==> src/rtl/mac_pkg.sv <==
// Shared widths and FSM state type for the MAC result serializer.
// Latency: n/a (declarations only).
// Backpressure: n/a.
package mac_pkg;

    localparam int MAC_DATA_W = 16;
    localparam int MAC_OUT_W  = 8;
    localparam int MAC_BEATS  = MAC_DATA_W / MAC_OUT_W;

    typedef enum logic {
        IDLE = 1'b0,
        SEND = 1'b1
    } ser_state_t;

endpackage

==> src/rtl/sync_fifo.sv <==
// Synchronous FIFO whose head is visible on rdata without read latency.
// Latency: 1 cycle from push to count/rdata update.
// Backpressure: none internally; the caller must not push when full unless it pops in the same cycle.
module sync_fifo #(
    parameter int WIDTH = 16,
    parameter int DEPTH = 4
) (
    input  logic                       clk,
    input  logic                       rst_n,
    input  logic                       push,
    input  logic                       pop,
    input  logic [WIDTH-1:0]           wdata,
    output logic [WIDTH-1:0]           rdata,
    output logic [$clog2(DEPTH):0]     count
);

    localparam int AW = $clog2(DEPTH);

    logic [WIDTH-1:0] mem [DEPTH];
    logic [AW-1:0]    wptr_q;
    logic [AW-1:0]    rptr_q;
    logic [AW:0]      count_q;

    always_ff @(posedge clk) begin
        if (push) begin
            mem[wptr_q] <= wdata;
        end
    end

    always_ff @(posedge clk) begin
        if (!rst_n) begin
            wptr_q  <= '0;
            rptr_q  <= '0;
            count_q <= '0;
        end else begin
            if (push) begin
                wptr_q <= wptr_q + 1'b1;
            end
            if (pop) begin
                rptr_q <= rptr_q + 1'b1;
            end
            case ({push, pop})
                2'b10:   count_q <= count_q + 1'b1;
                2'b01:   count_q <= count_q - 1'b1;
                default: count_q <= count_q;
            endcase
        end
    end

    assign rdata = mem[rptr_q];
    assign count = count_q;

endmodule

==> src/rtl/mac_result_serializer.sv <==
// Buffers MAC results in a FIFO and streams each word as OUT_W beats, low beat first.
// Latency: 2 cycles from in_valid to first beat with an empty FIFO; one beat per cycle after that.
// Backpressure: out_ready stalls the beat stream; the MAC side cannot stall, so a full FIFO drops and sets overflow.
module mac_result_serializer
    import mac_pkg::*;
#(
    parameter int DATA_W = MAC_DATA_W,
    parameter int OUT_W  = MAC_OUT_W,
    parameter int DEPTH  = 4
) (
    input  logic                       clk,
    input  logic                       rst_n,
    input  logic                       ena,
    input  logic                       in_valid,
    input  logic [DATA_W-1:0]          in_data,
    output logic                       out_valid,
    output logic [OUT_W-1:0]           out_data,
    output logic                       out_last,
    input  logic                       out_ready,
    output logic [$clog2(DEPTH):0]     level,
    output logic                       overflow
);

    localparam int NBEATS = DATA_W / OUT_W;
    localparam int BEAT_W = (NBEATS > 1) ? $clog2(NBEATS) : 1;
    localparam int LVL_W  = $clog2(DEPTH) + 1;
    localparam logic [BEAT_W-1:0] LAST_BEAT = BEAT_W'(NBEATS - 1);
    localparam logic [LVL_W-1:0]  FULL_LVL  = LVL_W'(DEPTH);

    ser_state_t         state_q, state_d;
    logic [DATA_W-1:0]  shreg_q, shreg_d;
    logic [BEAT_W-1:0]  beat_q, beat_d;
    logic               ovf_q;
    logic               pop;
    logic               push;
    logic [DATA_W-1:0]  head;
    logic [LVL_W-1:0]   level_w;

    sync_fifo #(
        .WIDTH (DATA_W),
        .DEPTH (DEPTH)
    ) u_fifo (
        .clk   (clk),
        .rst_n (rst_n),
        .push  (push),
        .pop   (pop),
        .wdata (in_data),
        .rdata (head),
        .count (level_w)
    );

    always_comb begin
        state_d = state_q;
        shreg_d = shreg_q;
        beat_d  = beat_q;
        pop     = 1'b0;
        if (ena) begin
            case (state_q)
                IDLE: begin
                    if (level_w != '0) begin
                        pop     = 1'b1;
                        shreg_d = head;
                        beat_d  = '0;
                        state_d = SEND;
                    end
                end
                SEND: begin
                    if (out_ready) begin
                        if (beat_q != LAST_BEAT) begin
                            shreg_d = shreg_q >> OUT_W;
                            beat_d  = beat_q + 1'b1;
                        end else if (level_w != '0) begin
                            // Reload on the last beat so words leave back-to-back.
                            pop     = 1'b1;
                            shreg_d = head;
                            beat_d  = '0;
                        end else begin
                            state_d = IDLE;
                        end
                    end
                end
                default: state_d = IDLE;
            endcase
        end
    end

    // A full FIFO still accepts when the same edge pops its head.
    assign push = ena & in_valid & ((level_w != FULL_LVL) | pop);

    always_ff @(posedge clk) begin
        if (!rst_n) begin
            state_q <= IDLE;
            shreg_q <= '0;
            beat_q  <= '0;
            ovf_q   <= 1'b0;
        end else begin
            state_q <= state_d;
            shreg_q <= shreg_d;
            beat_q  <= beat_d;
            if (ena & in_valid & ~push) begin
                ovf_q <= 1'b1;
            end
        end
    end

    assign out_valid = (state_q == SEND);
    assign out_last  = (state_q == SEND) && (beat_q == LAST_BEAT);
    assign out_data  = shreg_q[OUT_W-1:0];
    assign level     = level_w;
    assign overflow  = ovf_q;

endmodule

==> config.mk <==
export PLATFORM = ihp-sg13g2
export DESIGN_NAME = mac_result_serializer
export DESIGN_NICKNAME = d
export VERILOG_FILES = /design/src/rtl/mac_pkg.sv /design/src/rtl/sync_fifo.sv /design/src/rtl/mac_result_serializer.sv
export SDC_FILE = /design/constraint.sdc
export NUM_CORES = 1
export LEC_CHECK = 0
export ABC_AREA = 1
export BUFFER_PORTS_ARGS = -buffer_cell sg13g2_buf_1
export CAP_MARGIN = 20
export CELL_PAD_IN_SITES_DETAIL_PLACEMENT = 1
export CELL_PAD_IN_SITES_GLOBAL_PLACEMENT = 1
export CORE_MARGIN = 20
export CORE_UTILIZATION = 40
export DETAILED_ROUTE_END_ITERATION = 10
export MAX_ROUTING_LAYER = Metal4
export PLACE_DENSITY_LB_ADDON = 0.08
export SLEW_MARGIN = 20
export SYNTH_ARGS = -nofsm -noshare
export SYNTH_HDL_FRONTEND = slang
export SYNTH_SLANG_ARGS = --single-unit
==> constraint.sdc <==
create_clock -name clk -period 1 [get_ports clk]
set_input_delay 0.1 -clock clk [delete_from_list [all_inputs] [get_ports clk]]
set_output_delay 0.1 -clock clk [all_outputs]
set_load 0.02 [all_outputs]
==> results of run 1 <==
## per-stage QoR
stage | TNS [ps] | util [%] | worst slack (ps)
after floorplan | -4060 | - | -112
after global placement | -4230 | 50.0 | -93.4
after detailed placement | -7270 | 50.0 | -145
after CTS | -8220 | 57.3 | -173
after global routing | -20840 | 58.2 | -317
final | -12440 | 58.2 | -216
## layout make-up
class / count / area (sq um) / share of cell area, %
Clock buffer: 28 / 829 / 7.40
Inverter: 78 / 446 / 3.98
Sequential cell: 92 / 4520 / 40.3
Timing Repair Buffer: 142 / 1800 / 16.1
Tie cell: 92 / 668 / 5.96
Clock inverter: 4 / 21.8 / 0.194
Multi-Input combinational cell: 319 / 2930 / 26.1
## layout by cell type, fill, tap and decap left out
cell                   n
sg13g2_nand2b_1        1
sg13g2_nor2b_1         9
sg13g2_buf_2          20
sg13g2_o21ai_1        87
sg13g2_buf_1          92
sg13g2_buf_4           4
sg13g2_buf_8          24
sg13g2_buf_16         23
sg13g2_nor3_2          4
sg13g2_xnor2_1         1
sg13g2_nor2_2         17
sg13g2_inv_1          72
sg13g2_mux2_1          1
sg13g2_nand2_1        76
sg13g2_dfrbpq_2        5
sg13g2_nand3_1         3
sg13g2_nor2_1         30
sg13g2_a221oi_1        3
sg13g2_a21oi_2        14
sg13g2_a21oi_1        35
sg13g2_nand2b_2        1
sg13g2_dfrbpq_1       87
sg13g2_dlygate4sd3_1   7
sg13g2_nor3_1          9
sg13g2_inv_2           9
sg13g2_a22oi_1         9
sg13g2_nand2_2        16
sg13g2_xor2_1          1
sg13g2_tiehi          92
sg13g2_nand4_1         2
sg13g2_inv_4           1
## flip-flops by register name (all words and copies together) (netlist names), named ones only
name and count:
u_fifo.mem 64, shreg_q 16, u_fifo.count 3, u_fifo.rptr_q 2, u_fifo.wptr_q 2, beat_q 1
out_valid 1, overflow 1
## worst max-delay path by stage
stage / start / endpoint
global route: out_valid / u_fifo.mem[3][3]
finish: out_valid / u_fifo.mem[3][3]
detailed placement: u_fifo.count[1] / u_fifo.mem[0][12]
global placement: u_fifo.count[1] / u_fifo.mem[0][13]
floorplan: u_fifo.count[1] / u_fifo.mem[3][11]
CTS: u_fifo.count[0] / u_fifo.mem[2][12]
## repair_timing
item	4_1_cts	5_1_grt
pin swaps	7	11
setup buffers	16	16
resized for setup	38	34
hold buffers	7	0
endpoints found under the setup margin	88	90
hold endpoints to repair	7	0
## power by group through the flow
stage	clock network [mW]	registers, mW	logic [mW]
2_1_floorplan	0	6.04	0.933
3_3_place_gp	0	6.08	1.39
5_1_grt	3.91	6.11	1.80
3_5_place_dp	0	6.10	1.43
4_1_cts	3.77	6.06	1.56
6_report	3.70	6.06	1.59
## layer usage
metal	track usage (%)	routed length (microns)
Metal2	17.9	9430
Metal3	10.6	6820
Metal4	0	131
Metal5	-	0
## logic make-up (layout without fill, tap and decap cells)
group,count (synthesis),after routing
and+or+nand+nor,168,168
buffers and inverters,111,252
DFF,92,92
AOI/OAI and AO/OA,148,148
muxes,1,1
other,1,92
xor gates and xnor gates,2,2
## worst max-delay path, cell delays in order (launching register included)
cell             delay (ps)
sg13g2_dfrbpq_2         200
sg13g2_a21oi_2           90
sg13g2_nand3_1          160
sg13g2_nand2b_2          90
sg13g2_nand2_2           70
sg13g2_buf_1             80
sg13g2_nor2_2            90
sg13g2_buf_8            130
sg13g2_buf_16            90
sg13g2_nand2_2           40
sg13g2_o21ai_1           40
==> impl_results.rst, run 1 <==
.. list-table::
   :header-rows: 1

   * - Metric
     - Value
   * - Run status
     - finished, violations left
   * - Violated checks
     - max-fanout violations, negative setup slack
   * - Number of vias in the routed layout
     - 3819
   * - Average size of a mapped cell
     - 15.4 sq um
   * - Placed cell count
     - 696
   * - CTS tree
     - built
   * - Path type of the worst setup path
     - reg -> reg
   * - Number of antenna violations at the first check in global routing
     - 0
   * - Final number of hold-violating endpoints
     - 0
   * - Clock network fraction of total power
     - 32.6%
   * - I/O Pins
     - 35
   * - Global-route wire length before repair
     - 26.6 mm
   * - Global route overflow
     - 0
   * - Wire length reported by the detailed router
     - 16.4 mm
   * - Share of the yosys chip area belonging to registers
     - 55.8%
   * - Slack of the worst reg-to-reg path
     - -220 ps
   * - Final GP Congestion
     - 0.586
   * - Area fraction in compound gates after synthesis
     - 17.4%
   * - Synth-to-layout area growth
     - 38.9%
   * - Netlist area before placement
     - 8070 sq um
   * - Placement row count
     - 36
   * - Cell internal pwr
     - 9.06 mW
   * - Worst endpoint data arrival time
     - 1380 ps
   * - Hold Path Depth
     - 3
   * - Period minus WS final
     - 1220 ps
   * - Placeable Area
     - 19300 sq um
   * - Non-filler cells, final
     - 755
   * - DR pass1 iterations
     - 5
   * - Kind of end point of the critical path
     - flop
   * - # fillers
     - 1304
   * - Largest family of logic cells by synthesized area
     - compound AO/OA/AOI/OAI gates
   * - H-tree Lvls
     - 4
   * - Number of pins exceeding their max-slew limit in the final report
     - 0
   * - Max Clock Freq
     - 822 MHz
   * - Cells after Synth
     - 523
   * - Headroom to the max-slew limit
     - 92.8%
   * - Final worst setup slack
     - -216 ps
   * - Fraction of layout instances using a drive strength above 1
     - 18.3%
   * - Crit path required time
     - 1160 ps
   * - Count of cells along the worst register-to-register path
     - 10
   * - Tap cells
     - 0
   * - Placed Instance Area
     - 9630 sq um
   * - Warning count from the yosys run
     - 1
   * - Most frequent cell after synthesis
     - sg13g2_dfrbpq_1
   * - Largest fanout on the critical path
     - 8
   * - Number of buffers created by CTS
     - 17
   * - Slew at the pin with the worst max-slew slack
     - 182 ps
   * - Post-CTS clock slew at the launch and capture registers of the worst setup and hold paths
     - 30 ps
   * - Area share of the largest cell type after synthesis
     - 55.8%
   * - Die Outline Area
     - 33200 sq um
   * - Most area-consuming cells after synthesis
     - sg13g2_dfrbpq_1 (56%), sg13g2_o21ai_1 (9.8%), sg13g2_nand2_1 (7.1%)
   * - RSZ-0062 raised after global routing
     - yes
   * - Number of remaining DRC errors
     - 0
   * - Die boundary height
     - 182 microns
   * - Diodes inserted
     - 0
   * - Highest ir drop seen on vdd
     - 15.0 mV
   * - Number of max-fanout violations in the final report
     - 1
   * - Number of storage elements in the synthesis netlist
     - 92
   * - Commonest register cell after synthesis
     - sg13g2_dfrbpq_1
   * - Layout Skew
     - 3.80 ps
   * - Part of the total power dissipated in sequential elements
     - 53.4%
   * - Number of maximum-capacitance violations
     - 0
   * - Leakage dissipation
     - 503 nW
   * - Detailed Place HPWL
     - 12.1 mm
   * - Path category of the worst min-delay check
     - in -> reg
   * - Worst hold path startpoint
     - in_data[13]
   * - Largest net degree at the start of global routing
     - 17
   * - Overall track demand over capacity in global routing
     - 9.58%
   * - Clk Latency, worst-skew pair
     - 300 ps
   * - Post-layout nets
     - 763
   * - Initial detailed-routing violation count
     - 117
   * - Port bufs
     - 34
   * - Antenna-violating nets left
     - 0
   * - Switching Power
     - 2.29 mW
   * - Maximum clock insertion buffer count
     - 2
   * - Clock tree root driver cell
     - sg13g2_buf_8
   * - Startpoint of the worst register-to-register path
     - out_valid
   * - Combinational cell fraction of total power
     - 14.0%
   * - Netlist cell types
     - 26
   * - Starting utilization of the core area
     - 41.9%
   * - End point of the worst hold path
     - u_fifo.mem[3][13]
   * - Switching Share
     - 20.2%
   * - Tot Pwr
     - 11.3 mW
   * - Area share of and/or/nand/nor cells after synthesis
     - 16.8%
   * - Power per standard cell area
     - 1010 nW/um^2
   * - Detail-routed via count per cell
     - 5.06
   * - Final Instance Area
     - 11200 sq um
   * - Mux cell area share after synthesis
     - 0.225%
   * - Commonest cells post-synth
     - sg13g2_dfrbpq_1 (92), sg13g2_o21ai_1 (87), sg13g2_nand2_1 (79), sg13g2_inv_1 (75), sg13g2_a21oi_1 (44)
   * - Fraction of synthesized cell area in xor and xnor cells
     - 0.360%
   * - Via count of the first global-routing pass
     - 4211
   * - Worst hold-check slack
     - 31.3 ps
   * - Average detailed-routed wire length per instance
     - 21.7 microns
   * - Most area-hungry cell type in the Yosys netlist
     - sg13g2_dfrbpq_1
   * - Worst flop-to-flop path endpoint
     - u_fifo.mem[3][3]
   * - Final worst-path cycle share
     - 122%
   * - Setup violation total in the final timing report
     - 88
   * - Setup crit start kind
     - flop
   * - Clock net sink count
     - 92
   * - Die Wd
     - 182 microns
(Power assumes the default switching activity.)
==> inputs of run 2 (changes only) <==
==> constraint.sdc (replaced) <==
create_clock -name clk -period 1 [get_ports clk]
set_input_delay 0.3 -clock clk [delete_from_list [all_inputs] [get_ports clk]]
set_output_delay 0.3 -clock clk [all_outputs]
set_load 0.02 [all_outputs]
==> run 2 against run 1 <==
Against the previous run:
- the flow still finishes with violations (max-fanout violations, negative setup slack)
- cell area is 3.1% higher
- clock power hardly changed
- register-to-register slack better by 30 ps
- critical path type unchanged
- critical endpoint is now u_fifo.mem[0][11]
==> impl_results.rst, run 2 (synthesized netlist as in run 1, its figures left out) <==
.. list-table::
   :header-rows: 1

   * - Metric
     - Value
   * - Run status
     - finished, violations left
   * - Violated checks
     - max-fanout violations, negative setup slack
   * - Sum of negative setup slack
     - -9120 ps
   * - Placed Instance Area
     - 9670 sq um
   * - Path category of the worst min-delay check
     - in -> reg
   * - Clock net sink count
     - 92
   * - Largest register FFs
     - 64
   * - Max Clock Freq
     - 840 MHz
   * - Maximum clock insertion buffer count
     - 2
   * - # fillers
     - 1263
   * - Final number of hold-violating endpoints
     - 0
   * - Detailed Place HPWL
     - 12.7 mm
   * - I/O Pins
     - 35
   * - Fraction of layout instances using a drive strength above 1
     - 22.0%
   * - Initial detailed-routing violation count
     - 119
   * - Worst hold-check slack
     - 180 ps
   * - Worst setup slack after placement
     - -358 ps
   * - Worst endpoint data arrival time
     - 1360 ps
   * - Period minus WS final
     - 1190 ps
   * - Via count of the first global-routing pass
     - 4149
   * - Reg with most FFs
     - u_fifo.mem
   * - Number of buffers added to fix hold violations after cts
     - 0
   * - Placed cell count
     - 698
   * - Worst hold path startpoint
     - in_data[5]
   * - Layout Skew
     - 9.74 ps
   * - H-tree Lvls
     - 4
   * - Final worst-path cycle share
     - 119%
   * - Placement row count
     - 36
   * - Number of buffers created by CTS
     - 17
   * - Average detailed-routed wire length per instance
     - 22.7 microns
   * - Slack of the worst reg-to-reg path
     - -190 ps
   * - Hold Path Depth
     - 3
   * - Starting utilization of the core area
     - 41.9%
   * - Post-layout nets
     - 761
   * - Setup crit start kind
     - flop
   * - Overall track demand over capacity in global routing
     - 9.86%
   * - Number of max-fanout violations in the final report
     - 1
   * - Kind of end point of the critical path
     - flop
   * - Clock tree root driver cell
     - sg13g2_buf_8
   * - Tap cells
     - 0
   * - Number of pins exceeding their max-slew limit in the final report
     - 0
   * - Final Instance Area
     - 11600 sq um
   * - Synth-to-layout area growth
     - 43.2%
   * - Die boundary height
     - 182 microns
   * - Startpoint of the worst register-to-register path
     - beat_q
   * - Global-route wire length before repair
     - 27.0 mm
   * - Number of maximum-capacitance violations
     - 0
   * - Worst setup path startpoint
     - beat_q
   * - Path type of the worst setup path
     - reg -> reg
   * - Final GP Congestion
     - 0.584
   * - End point of the worst hold path
     - u_fifo.mem[3][5]
   * - Global route overflow
     - 0
   * - Antenna-violating nets left
     - 0
   * - Non-filler cells, final
     - 753
   * - Leakage dissipation
     - 496 nW
   * - Number of antenna violations at the first check in global routing
     - 0
   * - Largest fanout on the critical path
     - 5
   * - Setup violation total in the final timing report
     - 88
   * - Port bufs
     - 34
   * - Worst flop-to-flop path endpoint
     - u_fifo.mem[0][11]
   * - Crit path required time
     - 1170 ps
   * - CTS tree
     - built
   * - Die Wd
     - 182 microns
   * - Commonest non-fill, non-tap cells in the layout
     - sg13g2_tiehi (92), sg13g2_o21ai_1 (87), sg13g2_dfrbpq_1 (87)
   * - Wire length reported by the detailed router
     - 17.1 mm
   * - Count of cells along the worst register-to-register path
     - 11
   * - Headroom to the max-slew limit
     - 91.6%
   * - RSZ-0062 raised after global routing
     - yes
   * - Slew at the pin with the worst max-slew slack
     - 212 ps
   * - Tot Pwr
     - 11.6 mW
   * - Placeable Area
     - 19300 sq um
   * - Number of remaining DRC errors
     - 0
   * - Highest ir drop seen on vdd
     - 25.7 mV
   * - Power per standard cell area
     - 1000 nW/um^2
   * - Most frequent standard cell in the layout excluding fill and tap cells
     - sg13g2_tiehi
   * - Final worst setup slack
     - -191 ps
   * - Diodes inserted
     - 0
   * - Die Outline Area
     - 33200 sq um
   * - DR pass1 iterations
     - 4
   * - Number of vias in the routed layout
     - 3840
   * - Detail-routed via count per cell
     - 5.10
   * - Clk Latency, worst-skew pair
     - 300 ps
   * - Largest net degree at the start of global routing
     - 17
   * - Utilization of the core after routing
     - 60.0%
   * - Post-CTS clock slew at the launch and capture registers of the worst setup and hold paths
     - 30 ps
-- run 2: cell count changes in the layout (fill, tap and decap cells not counted), sizes merged --
cell,change
buf,+5
dlygate4sd3,-7
-- run 2: cell type report --
type	count	area [sq um]	area share [%]
sequential	92	4520	39.1
multi-input combinational	319	2990	25.9
timing repair buffer	140	2070	17.9
clock buffer	28	829	7.17
tie	92	668	5.78
inverter	78	463	4.00
clock inverter	4	21.8	0.188
-- run 2: worst max path at each step --
stage	depth (start not counted)	end	slack, ps
floorplan	9	u_fifo.mem[3][12]	-180
global placement	10	u_fifo.mem[1][8]	-300
detailed placement	10	u_fifo.mem[1][6]	-360
CTS	10	u_fifo.mem[3][15]	-110
global route	10	u_fifo.mem[0][14]	-300
finish	11	u_fifo.mem[0][11]	-190
-- run 2: per-layer routing --
layer,track usage (%),part of all wire (%),vias to the layer above,wire [microns]
Metal1,-,-,2106,-
Metal2,18.3,57,1710,9790
Metal3,10.9,42,24,7250
Metal4,0,0.53,0,90
Metal5,-,0,-,0
-- run 2: power by group --
group,internal (mW),switching (mW)
Combinational,0.807,0.952
Sequential,5.84,0.241
Clock,2.53,1.20
-- run 2: worst max-delay path, cell delays in order, from the launching register on --
cell and delay [ps]:
sg13g2_dfrbpq_1 190, sg13g2_inv_1 40, sg13g2_nand2_1 50, sg13g2_nand3_1 130, sg13g2_nand2b_2 80, sg13g2_nand2_2 110
sg13g2_inv_4 50, sg13g2_nand2_2 80, sg13g2_buf_8 100, sg13g2_buf_16 70, sg13g2_buf_16 70, sg13g2_o21ai_1 80
-- run 2: what timing repair did --
action | in CTS | in global routing
gates cloned | 0 | 0
resized for setup | 93 | 25
setup buffers | 19 | 11
setup endpoints to repair | 92 | 95
pin swaps | 16 | 13
==> inputs of run 3 (changes only) <==
--- a/config.mk
+++ b/config.mk
@@ -15,6 +15,7 @@
 export DETAILED_ROUTE_END_ITERATION = 10
 export MAX_ROUTING_LAYER = Metal4
 export PLACE_DENSITY_LB_ADDON = 0.08
+export RECOVER_POWER = 25
 export SLEW_MARGIN = 20
 export SYNTH_ARGS = -nofsm -noshare
 export SYNTH_HDL_FRONTEND = slang
==> constraint.sdc (replaced) <==
create_clock -name clk -period 1.3 [get_ports clk]
set_input_delay 0.39 -clock clk [delete_from_list [all_inputs] [get_ports clk]]
set_output_delay 0.39 -clock clk [all_outputs]
set_load 0.02 [all_outputs]
==> run 3 against run 2 <==
Against the previous run:
- the flow finishes with violations (max-fanout violations)
- global-route usage decreased by 0.58 points
- maximum frequency decreased by 1.7%
- cell area decreased by 11%
- hold slack improved by 89 ps
- via count decreased by 4.1%
- register-to-register slack improved by 280 ps
- critical path type unchanged
==> impl_results.rst, run 3 (synthesized netlist as in run 1, its figures left out) <==
.. list-table::
   :header-rows: 1

   * - Metric
     - Value
   * - Clock net sink count
     - 92
   * - Wire length reported by the detailed router
     - 15.6 mm
   * - Final GP Congestion
     - 0.583
   * - Run status
     - finished, violations left
   * - Number of pins exceeding their max-slew limit in the final report
     - 0
   * - Max Clock Freq
     - 825 MHz
   * - Number of antenna violations at the first check in global routing
     - 0
   * - Largest register FFs
     - 64
   * - Switching Share
     - 19.6%
   * - Startpoint of the worst register-to-register path
     - u_fifo.count[1]
   * - Crit path required time
     - 1470 ps
   * - Power per standard cell area
     - 819 nW/um^2
   * - End point of the worst hold path
     - u_fifo.mem[3][3]
   * - Hold Path Depth
     - 3
   * - Setup violation total in the final timing report
     - 0
   * - Final number of hold-violating endpoints
     - 0
   * - Post-CTS clock slew at the launch and capture registers of the worst setup and hold paths
     - 30 ps
   * - Kind of end point of the critical path
     - flop
   * - Number of buffers added to fix hold violations after cts
     - 0
   * - Starting utilization of the core area
     - 41.9%
   * - Post-layout nets
     - 730
   * - Highest ir drop seen on vdd
     - 17.2 mV
   * - Switching Power
     - 1.65 mW
   * - Number of maximum-capacitance violations
     - 0
   * - Sum of negative setup slack
     - 0 ps
   * - RSZ-0062 raised after global routing
     - no
   * - Clk Latency, worst-skew pair
     - 290 ps
   * - Path type of the worst setup path
     - reg -> reg
   * - Antenna-violating nets left
     - 0
   * - Global route overflow
     - 0
   * - Tot Pwr
     - 8.40 mW
   * - Headroom to the max-slew limit
     - 91.6%
   * - Worst hold-check slack
     - 269 ps
   * - Slew at the pin with the worst max-slew slack
     - 211 ps
   * - Leakage dissipation
     - 551 nW
   * - Average detailed-routed wire length per instance
     - 21.9 microns
   * - Die Wd
     - 182 microns
   * - Number of vias in the routed layout
     - 3683
   * - Final worst-path cycle share
     - 93.2%
   * - Tap cells
     - 0
   * - Part of the total power dissipated in sequential elements
     - 55.5%
   * - Placed Instance Area
     - 9450 sq um
   * - Count of cells along the worst register-to-register path
     - 10
   * - Detailed Place HPWL
     - 12.5 mm
   * - Initial detailed-routing violation count
     - 177
   * - I/O Pins
     - 35
   * - Number of max-fanout violations in the final report
     - 1
   * - Global-route wire length before repair
     - 25.5 mm
   * - Crit path buf inv count
     - 3
   * - Largest fanout on the critical path
     - 7
   * - DR pass1 iterations
     - 4
   * - # fillers
     - 1342
   * - Worst flop-to-flop path endpoint
     - u_fifo.mem[2][10]
   * - Crit path largest cell delay
     - 200 ps
   * - Maximum clock insertion buffer count
     - 2
   * - Die boundary height
     - 182 microns
   * - Detail-routed via count per cell
     - 5.18
   * - Via count of the first global-routing pass
     - 4003
   * - Final Instance Area
     - 10200 sq um
   * - Violated checks
     - max-fanout violations
   * - Clock network fraction of total power
     - 32.1%
   * - Commonest non-fill, non-tap cells in the layout
     - sg13g2_dfrbpq_1 (92), sg13g2_tiehi (92), sg13g2_o21ai_1 (87)
   * - Diodes inserted
     - 0
   * - Number of remaining DRC errors
     - 0
   * - Cell type group with the largest total delay on the critical path
     - simple AND/OR/NAND/NOR gates
   * - Port bufs
     - 34
   * - Reg with most FFs
     - u_fifo.mem
   * - Utilization of the core after routing
     - 53.2%
   * - Setup crit start kind
     - flop
   * - Slack of the worst reg-to-reg path
     - 90 ps
   * - Cell internal pwr
     - 6.75 mW
   * - Clock tree root driver cell
     - sg13g2_buf_8
   * - Largest net degree at the start of global routing
     - 17
   * - Layout Skew
     - 2.78 ps
   * - Cell seen most often among critical-path stages
     - sg13g2_buf_4
   * - H-tree Lvls
     - 4
   * - Worst hold path startpoint
     - in_data[3]
   * - Slowest library cell on the worst path
     - sg13g2_dfrbpq_1
   * - List of cells traversed by the critical path
     - nor2_2 > nand2_2 > nand3_1 > nand2b_2 > buf_1 > nand4_1 > buf_4 > buf_4 > nand2_1 > o21ai_1
   * - Combinational cell fraction of total power
     - 12.4%
   * - Path category of the worst min-delay check
     - in -> reg
   * - Number of buffers created by CTS
     - 17
   * - CTS tree
     - built
   * - Period minus WS final
     - 1210 ps
   * - Overall track demand over capacity in global routing
     - 9.28%
   * - Placeable Area
     - 19300 sq um
   * - Placement row count
     - 36
   * - Worst endpoint data arrival time
     - 1380 ps
   * - Synth-to-layout area growth
     - 26.9%
   * - Fraction of layout instances using a drive strength above 1
     - 11.4%
   * - Die Outline Area
     - 33200 sq um
-- run 3: power by group through the flow --
stage          clock (mW)  sequential [mW]  combinational [mW]
3_3_place_gp            0             4.68                1.00
6_report             2.70             4.66                1.04
3_5_place_dp            0             4.70                1.04
5_1_grt              2.85             4.70                1.20
4_1_cts              2.75             4.67                1.05
2_1_floorplan           0             4.64               0.697
-- run 3: metal layers --
metal / global-route usage [%] / vias to the layer above / wire length, microns
Metal5: - / - / 0
Metal1: - / 2038 / -
Metal3: 9.76 / 29 / 6350
Metal4: 0 / 0 / 233
Metal2: 17.9 / 1616 / 9000
-- run 3: through the flow --
step / worst slack (ps) / std cells
after floorplan: 17.5 / 614
after global placement: -42.7 / 687
after detailed placement: -88.5 / 687
after CTS: 41.8 / 708
after global routing: 0.736 / 711
final: 88.4 / 711
-- run 3: area by class of cell --
class                   instances  area, sq um  area share (%)
clock buffers                  17          749            7.31
clock inverters                 4         21.8           0.212
inverters                      78          430            4.20
multi-input cells             319         2810            27.4
flip-flops and latches         92         4510            44.0
tie cells                      92          668            6.51
repair buffers                109         1070            10.4
-- run 3: worst max-delay path by stage --
stage                         start           endpoint  cells after the start
floorplan                 out_ready  u_fifo.mem[3][11]                      9
detailed placement              ena   u_fifo.mem[2][4]                     10
finish              u_fifo.count[1]  u_fifo.mem[2][10]                     10
global placement                ena  u_fifo.mem[3][14]                     11
CTS                 u_fifo.count[0]   u_fifo.mem[2][4]                      9
global route        u_fifo.count[1]   u_fifo.mem[2][4]                     10
-- run 3: worst min-delay path, cell delays in order --
cell and delay (ps):
sg13g2_buf_1 70, sg13g2_nand2_2 40, sg13g2_o21ai_1 40
-- run 3: repair_timing --
| item | 4_1_cts | 5_1_grt |
|---|---|---|
| setup buffers | 0 | 3 |
| endpoints found under the hold margin | 0 | 0 |
| endpoints found under the setup margin | 0 | 31 |
| gates resized for setup | 0 | 2 |
